## src/rtl/lsu_pkg.sv

```systemverilog
// lsu_pkg: size encodings, FSM states and alignment rule for mem_access_unit.
package lsu_pkg;
   localparam logic [1:0] SZ_BYTE = 2'b00;
   localparam logic [1:0] SZ_HALF = 2'b01;
   localparam logic [1:0] SZ_WORD = 2'b10;

   typedef enum logic [1:0] {IDLE, READ, WRITE, RESP} state_t;

   function automatic logic is_misaligned(input logic [1:0] size, input logic [1:0] off);
      return (size == 2'b11) || (size == SZ_HALF && off[0]) || (size == SZ_WORD && off != 2'b00);
   endfunction
endpackage

```

## src/rtl/lsu_lane_align.sv

```systemverilog
// lsu_lane_align: little-endian lane extract with sign/zero extension, and lane merge for sub-word stores.
module lsu_lane_align
   import lsu_pkg::*;
(
   input  logic [31:0] i_word,
   input  logic [1:0]  i_off,
   input  logic [1:0]  i_size,
   input  logic        i_signed,
   input  logic [31:0] i_old,
   input  logic [31:0] i_wdata,
   output logic [31:0] o_rdata,
   output logic [31:0] o_merged
);
   logic [4:0]  w_sh;
   logic [31:0] w_shifted;
   logic [31:0] w_mask;

   // halves are addressed by offset bit 1 only; bytes by both offset bits
   assign w_sh      = (i_size == SZ_HALF) ? {i_off[1], 4'b0000} : {i_off, 3'b000};
   assign w_shifted = i_word >> w_sh;
   assign w_mask    = ((i_size == SZ_BYTE) ? 32'h0000_00FF :
                       (i_size == SZ_HALF) ? 32'h0000_FFFF : 32'hFFFF_FFFF) << w_sh;

   assign o_rdata  = (i_size == SZ_BYTE) ? {{24{i_signed & w_shifted[7]}}, w_shifted[7:0]} :
                     (i_size == SZ_HALF) ? {{16{i_signed & w_shifted[15]}}, w_shifted[15:0]} : i_word;
   assign o_merged = (i_old & ~w_mask) | ((i_wdata << w_sh) & w_mask);
endmodule

```

## src/rtl/mem_access_unit.sv

```systemverilog
// mem_access_unit: byte-addressed load/store initiator for a word-addressed data memory;
// sub-word stores are done as read-modify-write, misaligned requests never touch memory.
module mem_access_unit
   import lsu_pkg::*;
#(
   parameter int ADDR_W = 8
) (
   input  logic              clk,
   input  logic              rst,
   input  logic              req_valid,
   output logic              req_ready,
   input  logic              req_write,
   input  logic [1:0]        req_size,
   input  logic              req_signed,
   input  logic [31:0]       req_addr,
   input  logic [31:0]       req_wdata,
   output logic              resp_valid,
   output logic              resp_err,
   output logic [31:0]       resp_rdata,
   output logic [ADDR_W-1:0] dm_addr,
   output logic [31:0]       dm_data_in,
   output logic              dm_write_enable,
   output logic              dm_read_enable,
   input  logic [31:0]       dm_data_out
);
   state_t            r_state, w_next;
   logic              r_write, r_signed, r_err;
   logic [1:0]        r_size, r_off;
   logic [31:0]       r_wdata, r_merge, r_rdata;
   logic [ADDR_W-1:0] r_addr;
   logic              w_mis;
   logic [31:0]       w_ext, w_merged;
   logic              w_unused;

   assign w_mis      = is_misaligned(req_size, req_addr[1:0]);
   assign w_unused   = ^req_addr[31:ADDR_W+2];
   assign dm_addr    = r_addr;
   assign resp_rdata = r_rdata;

   lsu_lane_align u_align (
      .i_word   (dm_data_out),
      .i_off    (r_off),
      .i_size   (r_size),
      .i_signed (r_signed),
      .i_old    (r_merge),
      .i_wdata  (r_wdata),
      .o_rdata  (w_ext),
      .o_merged (w_merged)
   );

   always_comb begin
      w_next          = r_state;
      req_ready       = 1'b0;
      resp_valid      = 1'b0;
      resp_err        = 1'b0;
      dm_read_enable  = 1'b0;
      dm_write_enable = 1'b0;
      dm_data_in      = 32'h0;
      case (r_state)
         IDLE: begin
            req_ready = ~rst;
            if (req_valid)
               w_next = w_mis ? RESP : (req_write && req_size == SZ_WORD) ? WRITE : READ;
         end
         READ: begin
            dm_read_enable = 1'b1;
            w_next         = r_write ? WRITE : RESP;
         end
         WRITE: begin
            dm_write_enable = 1'b1;
            dm_data_in      = w_merged;
            w_next          = RESP;
         end
         default: begin
            resp_valid = 1'b1;
            resp_err   = r_err;
            w_next     = IDLE;
         end
      endcase
   end

   always_ff @(posedge clk or posedge rst) begin
      if (rst) begin
         r_state  <= IDLE;
         r_write  <= 1'b0;
         r_signed <= 1'b0;
         r_err    <= 1'b0;
         r_size   <= SZ_BYTE;
         r_off    <= 2'b00;
         r_wdata  <= 32'h0;
         r_merge  <= 32'h0;
         r_rdata  <= 32'h0;
         r_addr   <= '0;
      end else begin
         r_state <= w_next;
         if (r_state == IDLE && req_valid) begin
            r_write  <= req_write;
            r_signed <= req_signed;
            r_size   <= req_size;
            r_off    <= req_addr[1:0];
            r_wdata  <= req_wdata;
            r_err    <= w_mis;
            r_rdata  <= 32'h0;
            // a rejected request leaves the memory address bus untouched
            if (!w_mis) r_addr <= req_addr[ADDR_W+1:2];
         end
         if (r_state == READ) begin
            if (r_write) r_merge <= dm_data_out;
            else         r_rdata <= w_ext;
         end
      end
   end
endmodule

```

## config.mk

```make
export PLATFORM = asap7
export DESIGN_NAME = mem_access_unit
export DESIGN_NICKNAME = d
export VERILOG_FILES = /design/src/rtl/lsu_pkg.sv /design/src/rtl/lsu_lane_align.sv /design/src/rtl/mem_access_unit.sv
export SDC_FILE = /design/constraint.sdc
export NUM_CORES = 1
export LEC_CHECK = 0
export ABC_AREA = 1
export BUFFER_PORTS_ARGS = -buffer_cell BUFx2_ASAP7_75t_R
export CAP_MARGIN = 20
export CORE_ASPECT_RATIO = 1.1
export CORE_MARGIN = 0.75
export CORE_UTILIZATION = 60
export CORNER = BC
export DETAILED_ROUTE_END_ITERATION = 8
export GPL_TIMING_DRIVEN = 1
export PLACE_DENSITY = 0.88
export SETUP_SLACK_MARGIN = 30.0
export SLEW_MARGIN = 15
export SYNTH_ARGS = -nofsm -noshare
export SYNTH_HDL_FRONTEND = slang
export SYNTH_SLANG_ARGS = --single-unit
```

## constraint.sdc

```tcl
# times in ps, capacitances in fF
create_clock -name clk -period 750 [get_ports clk]
set_input_delay 112.5 -clock clk [delete_from_list [all_inputs] [get_ports clk]]
set_output_delay 112.5 -clock clk [all_outputs]
set_load 1 [all_outputs]
```

==> results.toml <==
[power_and_ir_drop]
p_int_mw = 1.03
power_density_nw_per_um2 = 14300
ir_worst_vdd_v = 0.00353
pwr-share-comb_pct = 53.5
p_total_mw = 1.71
switching_power_mw = 0.681
power_frac_seq_pct = 29.8
p_sw_share_pct = 39.9
p_leak_nw = 55.1
clkPwrFrac_pct = 16.7

[sta]
drv_slew = 21
fin_crit_sh_pct = 69.4
max_freq_ghz = 1.92
tns_ps = 0
fin_skew_ps = 3.08
hold_viol_final = 0
min_period_ps = 521
setup-violations-final = 0
grt_setup_unrepaired = "false"
timing.slew.headroom_pct = -3.66
tightest_slew_ps = 332

[synthesis]
ys_ff_latch = 113
synthAdderAreaFrac_pct = 0
async_flop_share_pct = 100
syn_area_per_cell_um2 = 0.132
synth_comb_area_leader = "compound AO/OA/AOI/OAI gates"
synth_compound_area_share_pct = 31.5
synthFlopType = "DFFASRHQNx1"
syn_inst = 743
synth_cell_type_count = 26
synth-simple-area-share_pct = 15.7
yosysWarningCount = 1
yosysSeqAreaShare_pct = 43.6
synthXorXnorAreaFrac_pct = 0
netlist_area_um2 = 98.1

[final_layout]
diodes = 0
layout.nets = 1091
fin_util_pct = 74.3
drive_gt1_share_pct = 29.0
area_growth_pct = 21.7
stdcell_count = 1097

[placement]
dp_cells = 1067
numPortBuffers = 157
dp_hpwl_um = 1620
gp_congestion = 0.582

[setup_path]
path_class = "flop to output pin"
critPathSlowestCell = "NOR2x1"
cp_cell_sequence = "INVx1 -> OAI21x1 -> NOR2x1 -> AOI22x1 -> AOI21x1 -> BUFx2"
arrival_ps = 408
cpPeakStageDelay_ps = 92
cp-start-kind = "flop"
cp.required_ps = 638
cp_max_fo = 30
end_kind = "output pin"
critical_path.top_delay_family = "compound AO/OA/AOI/OAI gates"
crit_buf_inv = 2

[routing]
post_drt_wl_per_cell_um = 2.03
remaining_drc_errors = 0
num_vias = 7616
drt_iter0_markers = 254
finalWirelength_um = 2230
routed_via_density = 6.94
drt_pass1_iterations = 4
drtAntennaViolNets = 0

[global_route]
grt_overflow_total = 0
grt_max_degree = 115
grt_pass1_wl_um = 3470
grtUsageTotal_pct = 13.4
grt_pass1_vias = 6984

[clock_network]
ctsResizeCount = 0
cts_buffer_depth = 2
cts_sinks = 113
clk_latency_ps = 61
cts_max_level = 4
path_clk_slew_ps = 10
tritoncts = "built"
postCtsSetupBuffers = 0
cts_root_buffer = "BUFx4"
numCtsBuffers = 17
ctsHoldBuffers = 0

[floorplanning]
die-height_um = 14.9
die_area_um2 = 204
start_util_pct = 61.1
fp.dieW_um = 13.7
fp-row-count = 49
io_pins = 180
core_area_um2 = 161

[worst_hold_path]
hold_class = "flop to flop"

[run_status]
status = "finished with violations"
violations = "slew limit"

[run]
cap_violations = 0
==> power by group through the flow <==
stage	logic (mW)	registers [mW]	clock network (mW)
final	0.914	0.509	0.285
after global routing	0.951	0.515	0.293
after CTS	0.909	0.507	0.285
after detailed placement	0.904	0.510	0
after global placement	0.891	0.509	0
after floorplan	0.774	0.478	0
==> layout by cell type (no fill, tap or decap), drive strengths merged <==
cell type  instances
BUF              189
AO21             120
DFFASRHQN        113
TIEHI            113
INV              113
NOR2              79
OA21              69
NAND2             65
AOI21             63
AND3              17
OAI21             15
AOI22             13
AND2              10
OA211              9
OAI22              7
AOI211             1
AO221              1
NOR3               1
OR4                1
==> area by class of cell <==
class / count / area, um^2
inverters: 111 / 4.96
multi-input cells: 471 / 46.5
clock buffers: 28 / 5.22
tie cells: 113 / 4.94
clock inverters: 2 / 0.146
well taps: 98 / 2.86
fillers: 823 / 41.3
repair buffers: 161 / 12.0
flip-flops and latches: 113 / 42.8
==> cells by family (layout without fill, tap and decap cells) <==
kind of cell,Yosys count,after routing
other,1,113
DFF,113,113
buffers and inverters,158,302
AOI/OAI and AO/OA,298,298
and+or+nand+nor,173,173
==> worst paths after layout <==
check                                         from                 endpoint  slack (ps)  cells past startpoint
max                          r_size[1]$_DFFE_PP0P_           dm_data_in[23]         229                      6
min                        resp_rdata[2]$_DFF_PP0_  resp_rdata[2]$_DFF_PP0_          40                      1
max reg2reg                  r_size[1]$_DFFE_PP0P_  resp_rdata[8]$_DFF_PP0_         390                      7
min reg2reg                resp_rdata[2]$_DFF_PP0_  resp_rdata[2]$_DFF_PP0_          40                      1
max in group asynchronous                      rst  r_merge[28]$_DFFE_PP0P_         572                      3
min in group asynchronous                      rst   dm_addr[4]$_DFFE_PP0P_          68                      3
==> flip-flops by register name (all words and copies together) (netlist names) <==
| signal | flops |
|---|---|
| r_merge | 32 |
| r_wdata | 32 |
| r_off | 2 |
| resp_rdata | 32 |
| r_state | 2 |
| r_signed | 1 |
| dm_addr | 8 |
| r_size | 2 |
| r_err | 1 |
| r_write | 1 |
==> worst reg2reg max path, stage delays in order (launching register included) <==
cell and delay, ps:
DFFASRHQNx1 84, INVx1 21, OAI21x1 77, NOR2x1 102
AOI22x1 35, NAND2x1 12, AOI21x1 12, AOI21x1 9
==> per-layer routing <==
| layer | vias up | share of wire [%] | track usage, % | wire length (um) |
|---|---|---|---|---|
| M1 | 2806 | - | - | - |
| M2 | 4032 | 32 | 30.1 | 720 |
| M3 | 671 | 49 | 26.3 | 1080 |
| M4 | 107 | 15 | 4.57 | 323 |
| M5 | 0 | 4.4 | 5.04 | 99 |
| M6 | 0 | 0 | 0 | 0 |
| M7 | - | 0 | 0 | 0 |
==> synth_stat cells (2+ instances only) <==
cell         number  share of area, %
OA21x2           69               7.2
BUFx2            36               2.7
AOI21x1          63               7.5
BUFx6f            3              0.45
NOR2x2            3              0.45
INVx2             2              0.12
AND3x1           17               1.5
DFFASRHQNx1     113                44
NAND2x1          64               5.7
NOR2x1           76               6.8
INVx3             2              0.15
AOI22x1          13               1.9
AND2x2           10              0.89
OAI22x1           7               1.0
BUFx3             7              0.62
AO21x1          120                11
OA211x2           9               1.1
INVx1           107               4.8
OAI21x1          15               1.8
==> metrics by stage <==
stage	worst slack (ps)	area (um^2)	hold WS (ps)
global route	214	119	41.1
detailed placement	298	114	39.3
global placement	272	114	39.4
CTS	231	119	39.8
finish	229	119	40.4
floorplan	225	103	37.9
Power figures use the tool's default switching activity.
